`config.mk`:
```
export PLATFORM = asap7
export DESIGN_NAME = pop_count_arbiter
export DESIGN_NICKNAME = d
export VERILOG_FILES = /design/src/rtl/pop_count_arbiter.sv
export SDC_FILE = /design/constraint.sdc
export NUM_CORES = 1
export LEC_CHECK = 0
export ABC_AREA = 1
export CAP_MARGIN = 40
export CORE_ASPECT_RATIO = 1.75
export CORE_MARGIN = 1
export CORE_UTILIZATION = 45
export CORNER = TC
export DETAILED_ROUTE_END_ITERATION = 8
export DONT_BUFFER_PORTS = 1
export HOLD_SLACK_MARGIN = 3.0
export PLACE_DENSITY = 0.61
export SYNTH_ARGS = -nofsm -noshare
export SYNTH_HDL_FRONTEND = slang
export SYNTH_SLANG_ARGS = --single-unit
```
`constraint.sdc`:
```
# times in ps, capacitances in fF
create_clock -name clk -period 900 [get_ports clk]
set_input_delay 135 -clock clk [delete_from_list [all_inputs] [get_ports clk]]
set_output_delay 135 -clock clk [all_outputs]
set_load 1 [all_outputs]
```
`src/rtl/pop_count_arbiter.sv`:
```
// Round-robin arbiter sharing one 32-bit popcount stage among N_REQ requesters.
// Two-stage pipeline (A: operand, B: result) with valid/ready on both sides.
module pop_count_arbiter #(
  parameter int N_REQ = 4,
  parameter int ID_W  = $clog2(N_REQ)
) (
  input  logic                  clk,
  input  logic                  rst,
  input  logic [N_REQ-1:0]      req_valid,
  input  logic [32*N_REQ-1:0]   req_data,
  output logic [N_REQ-1:0]      req_ready,
  output logic                  rsp_valid,
  output logic [ID_W-1:0]       rsp_id,
  output logic [5:0]            rsp_count,
  input  logic                  rsp_ready
);

  logic            a_valid;
  logic [ID_W-1:0] a_id;
  logic [31:0]     a_data;
  logic [ID_W-1:0] ptr;

  logic            b_free;
  logic            a_free;
  logic            found;
  logic [ID_W-1:0] winner;
  logic [ID_W-1:0] cand;
  logic [31:0]     grant_data;
  logic            transfer;
  logic [5:0]      pc;

  assign b_free   = !rsp_valid || rsp_ready;
  assign a_free   = !a_valid || b_free;
  assign transfer = |req_ready;

  // Walk the requesters starting at ptr, wrapping explicitly so non-power-of-two
  // N_REQ never produces an out-of-range candidate.
  always_comb begin
    found  = 1'b0;
    winner = '0;
    cand   = ptr;
    for (int unsigned k = 0; k < N_REQ; k++) begin
      if (!found && req_valid[cand]) begin
        found  = 1'b1;
        winner = cand;
      end
      cand = (cand == ID_W'(N_REQ - 1)) ? '0 : cand + 1'b1;
    end
  end

  always_comb begin
    req_ready = '0;
    if (!rst && a_free && found)
      req_ready[winner] = 1'b1;
  end

  always_comb begin
    grant_data = '0;
    for (int unsigned i = 0; i < N_REQ; i++) begin
      if (winner == ID_W'(i))
        grant_data = req_data[32*i +: 32];
    end
  end

  always_comb begin
    pc = '0;
    for (int unsigned i = 0; i < 32; i++)
      pc = pc + {5'b0, a_data[i]};
  end

  always_ff @(posedge clk) begin
    if (rst) begin
      a_valid   <= 1'b0;
      a_id      <= '0;
      a_data    <= '0;
      rsp_valid <= 1'b0;
      rsp_id    <= '0;
      rsp_count <= '0;
      ptr       <= '0;
    end else begin
      if (b_free) begin
        rsp_valid <= a_valid;
        if (a_valid) begin
          rsp_id    <= a_id;
          rsp_count <= pc;
        end
      end
      if (a_free) begin
        a_valid <= transfer;
        if (transfer) begin
          a_id   <= winner;
          a_data <= grant_data;
        end
      end
      if (transfer)
        ptr <= (winner == ID_W'(N_REQ - 1)) ? '0 : winner + 1'b1;
    end
  end

endmodule

```
Word level (Yosys, flattened, before mapping)
Index checks and enable logic that the tools add are counted.

storage, ports and cells
  bits in registers = 46
  bits in latches = 0
  memory bits (writable) = 0
  ROM bits = 0
  input bits = 135
  output and inout bits = 13
  word-level logic and storage cells = 99
  memories kept = 0

cells by class
  $add $sub $neg = 35
  $mul = 0
  divide/modulo/power cells = 0
  $lt $le $gt $ge = 6
  eq/ne operators = 6
  shift-type cells = 0
  mux-type cells = 27
  bitwise logic cells = 0
  reductions and logical operators = 18

operators by type and width
  operator             count
  $add 6x1->6          26
  $mux 32              4
  $mux 2               8
  $lt 2x3->1 const B   5
  $eq 2x2->1 const B   5
  $mux 1               9
  $add 2x1->2 const B  4
  $bmux 1 s2           4
  $add 5x1->6          1
  $logic_and 1x1->1    6
  $logic_not 1->1      6
  $add 4x1->5          1
  $add 3x1->4          1
  $mux 4               1
  $reduce_and 2->1     2
  $reduce_or 4->1      1
  $add 2x1->3          1
  $add 1x1->2          1
  $demux 1 s2          1
  $eq 2x1->1 const B   1
  $ge 2x1->1 const B   1
  $logic_not 2->1      1
  $logic_or 1x1->1     2

Depth between registers and ports, before layout
Gate-level depths: netlist of the first run.

  depth after elaboration = 31
  depth in mapped cells = 18
  gate-level depth less buffers = 18

Least setup slack after synthesis of the first run
Ideal clock, no wire load.

  path type = flip-flop to flip-flop
  start point = reg a_data[7]
  end point = reg rsp_count[2]
  library setup time = 21.4 ps
  arrival time = 644.0 ps
  data required time = 878.6 ps
  setup slack = 234.6 ps
  cell stages (with the launch flop) = 19
  path buffers = 0
  clock period less this slack = 665.4 ps
  path through = DFFHQNx1 FAx1 INVx1 FAx1 INVx1 FAx1 INVx1 FAx1 INVx1 FAx1 INVx1 FAx1 INVx1 NOR2x1 FAx1 INVx1 FAx1 AO21x1 AOI21x1

on the way
  cells in the longest elaborated chain, start to end = 25

ends and longest elaborated chain
  item                        line  source
  start, declared             20    logic [31:0] a_data;
  start signal, assigned      92    a_data <= grant_data;
  $add 6x1->6 (25 in series)  68    pc = pc + {5'b0, a_data[i]};
  end signal, assigned        85    rsp_count <= pc;
  end, declared               14    output logic [5:0] rsp_count,

No other way between the ends.
A chain may end at the register's enable or synchronous reset.

Worst setup path after layout of the first run
  start point = reg a_data[17]
  end point = reg rsp_count[2]

on the way
  cells in the longest elaborated chain, start to end = 15

ends and longest elaborated chain
  item                        line
  $add 6x1->6 (15 in series)  68

No other way between the ends.

==> impl_results.md, run 1 <==
* Status: finished, final reports clean
* Worst skew pair latency at 58 ps
* Reg2Reg Depth at 18
* FP Rows at 62
* R2r setup slk at 194 ps
* Post-synth top cells: 129 x NAND3x1, 84 x NAND2x1, 62 x INVx1
* Routed wl M3 at 678 um
* CP Class: reg -> reg
* Hold path startpoint: rsp_count[1]
* Skew final at 3.629 ps
* PostCTS Resize Cnt at 0
* Critical path endpoint category: flip-flop
* Max cap viols at 0
* Final nets at 717
* Share of layout cells above drive strength 1 at 9.481%
* Slew @ Worst Pin at 271.9 ps
* Post-route worst setup slack at 193.9 ps
* Vias at 4382
* Remaining DRCs at 0
* WL per Instance at 1.982 um
* IO Port Bufs at 0
* Slew Viols, Final at 0
* Synth Register Bits at 46
* Post-synth cell types at 28
* First-pass GRT wire length at 2.217 mm
* Post-synth top flop: DFFHQNx1
* Sequential element share of the synthesized area at 18.26%
* Synth Cell Area at 73.45 um2
* Most common cell in the netlist: NAND3x1
* Antenna cell count at 0
* R2r endpoint: rsp_count[2]
* CTS tree: built
* Setup Buffers After CTS at 0
* Critical Path RT at 944 ps
* GP Congestion at 0.5577
* Post-layout min period at 706.1 ps
* Top cell type's share of synthesized area at 28.17%
* Area grow syn2layout at 2.203%
* Tot GR Track Use at 7.625%
* H-tree levels at 2
* Worst hold slack at 52.25 ps
* M4 WL at 115 um
* First-pass DRT Iterations at 4
* CTS max path bufs at 2
* Initial Util at 45.65%
* I/O Pins at 148
* Register area at 13.41 um2
* WL final at 1.354 mm
* Die area at 220.3 um2
* Reg2reg start: a_data[17]
* Cell taking the most area after synthesis: NAND3x1
* Syn avg cell area at 0.1258 um2
* Hold endpoint: rsp_count[1]
* Pre-CTS setup slack at 184.4 ps
* FFs w/ async S/R, synth at 0%
* Die Wd at 11.66 um
* CTS Buf Count at 5
* Final Hold Viols at 0
* M2 WL at 448 um
* Vias in the first global route at 4514
* Multi-input gate area at 52.85 um2
* Unrepaired setup endpoints after global routing: no
* Startpoint Class: flip-flop
* Placed Cells incl. Taps at 675
* Fillers at 822
* Period utilization at 78.46%
* Post-Syn Instances at 584
* Root buffer cell: BUFx4
* Hold path cells at 1
* Clock tree sinks at 46
* Setup crit start: a_data[17]
* Worst-path clk slew at 27 ps
* Final non-filler cell total at 683
* Syn Nets at 743
* Final setup viols at 0
* Synth area leaders: NAND3x1 28%, DFFHQNx1 18%, NAND2x1 10%
* DR vias/cell at 6.416
* Post-CTS Hold Fix Bufs at 0
* HP Class: reg -> reg
* Core Area at 160.9 um2
* CP max FO at 2
* Largest net degree at the start of global routing at 68
* Antenna-violating nets left at 0
* Critical Path AT at 751 ps
* Final setup TNS at 0 ps
* Final HPWL DP at 1.121 mm
* Yosys warns at 1
* Total grt overflow at 0
* Die Ht at 18.90 um
* Slew margin rel. at 15.04%
* Max Fclk at 1.416 GHz
* Initial drt markers at 138
[registers in the layout (all words and copies together) (netlist names)]
signal	count
ptr	2
rsp_valid	1
a_id	2
rsp_id	2
a_data	32
a_valid	1
rsp_count	6
[final cells by class]
| class | count | share of cell area, % |
|---|---|---|
| inverters | 64 | 3.787 |
| clock buffers | 8 | 1.690 |
| well taps | 124 | 4.816 |
| flip-flops and latches | 46 | 17.87 |
| multi-input cells | 432 | 70.40 |
| repair buffers | 9 | 1.437 |
[how the worst max path moves through the flow]
stage              endpoint  slack, ps  depth (start not counted)
2_1_floorplan  rsp_count[2]        235                         18
3_3_place_gp   rsp_count[2]        208                         18
3_5_place_dp   rsp_count[2]        184                         18
4_1_cts        rsp_count[2]        184                         18
5_1_grt        rsp_count[2]        158                         18
6_report       rsp_count[2]        194                         18
[cells in the final DEF, fill, tap and decap left out]
master    Yosys  routed
AND2x2        9       9
AND3x1        2       2
AO21x1       38      38
AO22x1        2       2
AOI21x1      45      45
BUFx10        0       1
BUFx24        0       1
BUFx3        12       4
BUFx4         0       5
BUFx4f        3       1
BUFx6f        5       5
DFFHQNx1     46      46
FAx1         24      24
INVx1        62      62
INVx2         1       1
INVx3         1       1
MAJx2         1       1
NAND2x1      84      84
NAND3x1     129     129
NOR2x1       59      59
NOR3x1        2       2
OA21x2       15      15
OA22x2        1       1
OAI21x1      11      11
OR3x1         1       1
XNOR2x2       4       4
XOR2x1        1       1
XOR2x2        4       4
[cell families after synthesis]
group | synth area share (%)
fa+ha+maj | 6.848
simple gates | 47.06
xor+xnor | 1.985
buf+inv | 9.786
flops | 18.26
compound gates | 16.06
[critical path, stage by stage, from the launching register on]
cell      delay, ps
DFFHQNx1         57
INVx1            18
FAx1             61
FAx1             65
INVx1            20
FAx1             54
INVx1            23
FAx1             59
INVx1            20
FAx1             52
INVx1            19
FAx1             59
INVx1            20
NOR2x1           16
FAx1             33
INVx1            22
FAx1             51
AO21x1           27
AOI21x1          13
[per-stage QoR]
stage | cell area (um2) | util (%)
after floorplan | 73.45 | -
after global placement | 73.51 | 45.69
after detailed placement | 73.80 | 45.87
after CTS | 75.07 | 46.66
after global routing | 75.07 | 46.66
final | 75.07 | 46.66
[metal layers]
layer	GRT usage, %	part of all wire, %	vias up
M5	4.226	8.2	0
M2	15.00	33	2298
M4	3.097	8.5	86
M7	0	0	-
M6	0	0	0
M1	-	-	1795
M3	15.08	50	203
Power of run 1 is left out: the tool's default activity adds up to more than one toggle a clock period on the data nets, which glitch-free logic cannot reach.
==> run 2, diff against run 1 <==
--- a/config.mk
+++ b/config.mk
@@ -14,7 +14,7 @@
 export DETAILED_ROUTE_END_ITERATION = 8
 export DONT_BUFFER_PORTS = 1
 export HOLD_SLACK_MARGIN = 3.0
-export PLACE_DENSITY = 0.61
+export PLACE_DENSITY = 0.63
 export SYNTH_ARGS = -nofsm -noshare
 export SYNTH_HDL_FRONTEND = slang
 export SYNTH_SLANG_ARGS = --single-unit
==> constraint.sdc (replaced) <==
# times in ps, capacitances in fF
create_clock -name clk -period 620 [get_ports clk]
set_input_delay 93 -clock clk [delete_from_list [all_inputs] [get_ports clk]]
set_output_delay 93 -clock clk [all_outputs]
set_load 1 [all_outputs]
==> impl_results.md, run 2 (same netlist as run 1, synthesis figures left out) <==
* Largest regs: a_data (32), rsp_count (6) (unchanged)
* Status: finished with violations (was finished, final reports clean)
* Antenna-violating nets left at 0 (unchanged)
* Skew final at 3.545 ps (was 3.629 ps)
* Critical Path RT at 667 ps (was 944 ps)
* First-pass GRT wire length at 2.247 mm (was 2.217 mm)
* Number of flip-flops in the largest register at 32 (unchanged)
* Violated checks: setup timing
* Sum of buffers and inverters on the critical path at 7 (unchanged)
* Slowest stage delay, CP at 65 ps (about the same)
* Core Area at 160.9 um2 (unchanged)
* Worst skew pair latency at 58 ps (about the same)
* Root buffer cell: BUFx4 (unchanged)
* HP Class: in -> reg (was reg -> reg)
* GP Congestion at 0.5519 (was 0.5577)
* Worst-path clk slew at 27 ps (about the same)
* FP Rows at 62 (unchanged)
* CP max FO at 2 (unchanged)
* Total grt overflow at 0 (unchanged)
* Slew @ Worst Pin at 244.6 ps (was 271.9 ps)
* Initial drt markers at 101 (was 138)
* Critical path, cell by cell: FAx1, INVx1, FAx1, INVx1, FAx1, INVx1, FAx1, INVx1, FAx1, INVx1, FAx1, INVx1, NOR2x1, FAx1, BUFx3, MAJx2, AO21x1, XOR2x2, OA21x2 (was INVx1, FAx1, FAx1, INVx1, FAx1, INVx1, FAx1, INVx1, FAx1, INVx1, FAx1, INVx1, NOR2x1, FAx1, INVx1, FAx1, AO21x1, AOI21x1)
* WP depth at 19 (was 18)
* Worst hold slack at 30.51 ps (was 52.25 ps)
* Unrepaired setup endpoints after global routing: yes (was no)
* Most common cell after layout, fill and taps aside: NAND3x1 (unchanged)
* Vias in the first global route at 4692 (was 4514)
* Critical path endpoint category: flip-flop (unchanged)
* Startpoint Class: flip-flop (unchanged)
* WL final at 1.369 mm (was 1.354 mm)
* H-tree levels at 2 (unchanged)
* CTS max path bufs at 2 (unchanged)
* R2r endpoint: rsp_count[4] (was rsp_count[2])
* CTS Buf Count at 5 (unchanged)
* Post-CTS Hold Fix Bufs at 0 (unchanged)
* Max Fclk at 1.467 GHz (was 1.416 GHz)
* Final Hold Viols at 0 (unchanged)
* Antenna cell count at 0 (unchanged)
* Biggest register: a_data (unchanged)
* Critical Path AT at 728 ps (was 751 ps)
* Final HPWL DP at 1.143 mm (was 1.121 mm)
* Die Ht at 18.90 um (unchanged)
* End of the critical path: rsp_count[4] (was rsp_count[2])
* DR vias/cell at 6.411 (was 6.416)
* CP dominant cell by count: FAx1 (unchanged)
* Reg2reg start: a_data[7] (was a_data[17])
* Crit-path leading delay family: adder cells (unchanged)
* Tot GR Track Use at 7.753% (was 7.625%)
* Die Wd at 11.66 um (unchanged)
* Critical-path top delay cell: DFFHQNx1 (was FAx1)
* IO Port Bufs at 0 (unchanged)
* Remaining DRCs at 0 (unchanged)
* Vias at 4398 (was 4382)
* Commonest non-fill, non-tap cells in the layout: 129 x NAND3x1, 84 x NAND2x1, 59 x INVx1, 59 x NOR2x1, 46 x DFFHQNx1 (was 129 x NAND3x1, 84 x NAND2x1, 62 x INVx1)
* Slew Viols, Final at 0 (unchanged)
* Share of layout cells above drive strength 1 at 10.50% (was 9.481%)
* CTS tree: built (unchanged)
* Clock tree sinks at 46 (unchanged)
* Area grow syn2layout at 2.025% (was 2.203%)
* Slew margin rel. at 23.55% (was 15.04%)
* Max cap viols at 0 (unchanged)
* Post-layout min period at 681.5 ps (was 706.1 ps)
* R2r setup slk at -62 ps (was 194 ps)
* Initial Util at 45.65% (unchanged)
* Fillers at 834 (was 822)
* Die area at 220.3 um2 (unchanged)
* Period utilization at 109.9% (was 78.46%)
* Reg2Reg Depth at 19 (was 18)
* Largest net degree at the start of global routing at 68 (unchanged)
* I/O Pins at 148 (unchanged)
* Setup crit start: a_data[7] (was a_data[17])
* CP Class: reg -> reg (unchanged)
* Hold path startpoint: rst (was rsp_count[1])
* Post-route worst setup slack at -61.53 ps (was 193.9 ps)
* Final setup viols at 5 (was 0)
* First-pass DRT Iterations at 4 (unchanged)
* WL per Instance at 1.996 um (was 1.982 um)
* Final nets at 720 (was 717)
[run 2: cell types whose count changed in the layout (fill, tap and decap cells not counted), sizes merged]
cell  delta
BUF      +1
INV      +2
[run 2: worst min-delay path by stage]
| stage | slack, ps | depth (start not counted) | to |
|---|---|---|---|
| detailed placement | 54 | 1 | rsp_count[1] |
| CTS | 24 | 1 | ptr[1] |
| finish | 31 | 1 | ptr[1] |
| global route | 28 | 1 | ptr[1] |
| floorplan | 51 | 1 | rsp_count[1] |
| global placement | 53 | 1 | rsp_count[1] |
[run 2: timing repair]
action,4_1_cts,5_1_grt
endpoints found under the setup margin,5,6
gates resized for setup,0,3
pin swaps,8,3
setup buffers,2,3
[run 2: cell type report]
type	instances	area [um2]	share of cell area [%]
Multi-Input combinational cell	432	52.85	70.53
Clock buffer	6	0.6269	0.8366
Tap cell	124	3.616	4.825
Sequential cell	46	13.41	17.90
Timing Repair Buffer	12	1.400	1.868
Inverter	64	2.887	3.852
Clock inverter	2	0.1458	0.1946
[run 2: metal layers]
| metal | up-vias | track usage, % | routed length, um |
|---|---|---|---|
| M1 | 1801 | - | - |
| M3 | 218 | 16.38 | 712 |
| M2 | 2301 | 14.10 | 421 |
| M6 | 0 | 0 | 0 |
| M4 | 78 | 3.298 | 127 |
| M7 | - | 0 | 0 |
| M5 | 0 | 3.989 | 107 |
[run 2: worst register-to-register path, stage delays in order, from the launching register on]
cell and delay [ps]:
DFFHQNx1 65, FAx1 57, INVx1 20, FAx1 49, INVx1 21, FAx1 56
INVx1 22, FAx1 53, INVx1 18, FAx1 54, INVx1 18, FAx1 54
INVx1 17, NOR2x1 16, FAx1 24, BUFx3 26, MAJx2 25, AO21x1 22
XOR2x2 33, OA21x2 20
[run 2: per-stage QoR]
| stage | setup WS (ps) | cell area, um2 | cells | util (%) | TNS [ps] |
|---|---|---|---|---|---|
| 2_1_floorplan | -34.48 | 73.45 | 584 | - | -96.57 |
| 3_3_place_gp | -57.78 | 73.86 | 675 | 45.90 | -188.7 |
| 3_5_place_dp | -77.69 | 73.86 | 675 | 45.90 | -272.7 |
| 4_1_cts | -74.65 | 74.81 | 685 | 46.49 | -278.9 |
| 5_1_grt | -101.0 | 74.94 | 686 | 46.57 | -402.8 |
| 6_report | -61.53 | 74.94 | 686 | 46.57 | -220.4 |
Power of run 2 is left out for the same reason.
==> run 3, diff against run 2 <==
--- a/config.mk
+++ b/config.mk
@@ -15,6 +15,7 @@
 export DONT_BUFFER_PORTS = 1
 export HOLD_SLACK_MARGIN = 3.0
 export PLACE_DENSITY = 0.63
+export SKIP_CTS_REPAIR_TIMING = 1
 export SYNTH_ARGS = -nofsm -noshare
 export SYNTH_HDL_FRONTEND = slang
 export SYNTH_SLANG_ARGS = --single-unit
==> impl_results.md, run 3 (same netlist as run 1, synthesis figures left out) <==
* Worst skew pair latency at 58 ps (about the same)
* Final setup viols at 5 (unchanged)
* First-pass DRT Iterations at 4 (unchanged)
* Violated checks: setup timing (unchanged)
* Placed Cells incl. Taps at 675 (unchanged)
* DR vias/cell at 6.431 (was 6.411)
* Reg2reg start: a_data[21] (was a_data[7])
* Max Fclk at 1.455 GHz (was 1.467 GHz)
* Unrepaired setup endpoints after global routing: yes (unchanged)
* Crit-path leading delay family: adder cells (unchanged)
* R2r setup slk at -67 ps (was -62 ps)
* IO Port Bufs at 0 (unchanged)
* Reg2Reg Depth at 18 (was 19)
* Die area at 220.3 um2 (unchanged)
* I/O Pins at 148 (unchanged)
* Final nets at 718 (was 720)
* Total grt overflow at 0 (unchanged)
* R2r endpoint: rsp_count[2] (was rsp_count[4])
* Initial drt markers at 91 (was 101)
* Final Hold Viols at 0 (unchanged)
* Antenna-violating nets left at 0 (unchanged)
* WL final at 1.365 mm (was 1.369 mm)
* Vias in the first global route at 4679 (was 4692)
* Skew final at 3.441 ps (was 3.545 ps)
* Worst-path clk slew at 27 ps (about the same)
* Status: finished with violations (unchanged)
* Core Area at 160.9 um2 (unchanged)
* First-pass GRT wire length at 2.244 mm (was 2.247 mm)
* Number of flip-flops in the largest register at 32 (unchanged)
* Most common cell after layout, fill and taps aside: NAND3x1 (unchanged)
* Critical-path top delay cell: FAx1 (was DFFHQNx1)
* Slowest stage delay, CP at 66 ps (was 65 ps)
* WL per Instance at 1.996 um (about the same)
* Hold path cells at 1 (unchanged)
* Critical Path AT at 732 ps (was 728 ps)
* Antenna cell count at 0 (unchanged)
* Commonest non-fill, non-tap cells in the layout: 129 x NAND3x1, 84 x NAND2x1, 60 x INVx1 (was 129 x NAND3x1, 84 x NAND2x1, 59 x INVx1, 59 x NOR2x1, 46 x DFFHQNx1)
* Worst hold slack at 29.53 ps (was 30.51 ps)
* Biggest register: a_data (unchanged)
* Die Wd at 11.66 um (unchanged)
* FP Rows at 62 (unchanged)
* Slew @ Worst Pin at 244.7 ps (was 244.6 ps)
* CP Class: reg -> reg (unchanged)
* Clock tree sinks at 46 (unchanged)
* H-tree levels at 2 (unchanged)
* Critical path, cell by cell: INVx2, FAx1, FAx1, INVx1, FAx1, INVx1, FAx1, INVx1, FAx1, INVx1, FAx1, INVx1, NOR2x1, FAx1, INVx1, FAx1, AO21x1, AOI21x1 (was FAx1, INVx1, FAx1, INVx1, FAx1, INVx1, FAx1, INVx1, FAx1, INVx1, FAx1, INVx1, NOR2x1, FAx1, BUFx3, MAJx2, AO21x1, XOR2x2, OA21x2)
* Tot GR Track Use at 7.744% (was 7.753%)
* Root buffer cell: BUFx4 (unchanged)
* Sum of buffers and inverters on the critical path at 7 (unchanged)
* HP Class: in -> reg (unchanged)
* Slew Viols, Final at 0 (unchanged)
* Critical Path RT at 665 ps (was 667 ps)
* Final non-filler cell total at 684 (was 686)
* Startpoint Class: flip-flop (unchanged)
* CP max FO at 2 (unchanged)
* CP dominant cell by count: FAx1 (unchanged)
* Max cap viols at 0 (unchanged)
* Area grow syn2layout at 1.767% (was 2.025%)
* CTS max path bufs at 2 (unchanged)
* GP Congestion at 0.5519 (unchanged)
* CTS tree: built (unchanged)
* Largest net degree at the start of global routing at 68 (unchanged)
* CTS Buf Count at 5 (unchanged)
* Period utilization at 110.9% (was 109.9%)
* Post-route worst setup slack at -67.42 ps (was -61.53 ps)
* Largest regs: a_data (32), rsp_count (6) (unchanged)
* Remaining DRCs at 0 (unchanged)
* Initial Util at 45.65% (unchanged)
* Hold endpoint: ptr[1] (unchanged)
* Critical path endpoint category: flip-flop (unchanged)
* Die Ht at 18.90 um (unchanged)
* Slew margin rel. at 23.54% (was 23.55%)
* Hold path startpoint: rst (unchanged)
* Vias at 4399 (was 4398)
* Final HPWL DP at 1.143 mm (unchanged)
* Post-layout min period at 687.4 ps (was 681.5 ps)
* Share of layout cells above drive strength 1 at 10.00% (was 10.50%)
run 3: how the worst max path moves through the flow:
| stage | from | endpoint | slack [ps] | depth (start not counted) |
|---|---|---|---|---|
| floorplan | a_data[7] | rsp_count[2] | -34 | 18 |
| global placement | a_data[19] | rsp_count[2] | -58 | 18 |
| detailed placement | a_data[19] | rsp_count[2] | -78 | 18 |
| CTS | a_data[19] | rsp_count[2] | -80 | 18 |
| global route | a_data[17] | rsp_count[2] | -107 | 18 |
| finish | a_data[21] | rsp_count[2] | -67 | 18 |
run 3: per-layer routing:
metal | vias to the layer above | GRT usage, % | wire (um)
M1 | 1797 | - | -
M2 | 2296 | 14.08 | 419
M3 | 226 | 16.35 | 708
M4 | 80 | 3.298 | 129
M5 | 0 | 3.989 | 107
M6 | 0 | 0 | 0
M7 | - | 0 | 0
run 3: layout make-up:
| type | count | area [um2] |
|---|---|---|
| tap | 124 | 3.616 |
| clock inverter | 2 | 0.1458 |
| inverter | 64 | 2.872 |
| fill | 830 | 86.15 |
| multi-input combinational | 432 | 52.85 |
| clock buffer | 6 | 0.6269 |
| timing repair buffer | 10 | 1.225 |
| sequential | 46 | 13.41 |
run 3: stage by stage:
stage	util [%]	setup WS, ps	TNS [ps]	cell area [um2]
after detailed placement	45.90	-77.69	-272.7	73.86
after global placement	45.90	-57.78	-188.7	73.86
final	46.46	-67.42	-227.1	74.75
after floorplan	-	-34.48	-96.57	73.45
after global routing	46.46	-107.4	-409.5	74.75
after CTS	46.38	-80.24	-287.0	74.64
Power of run 3 is left out for the same reason.
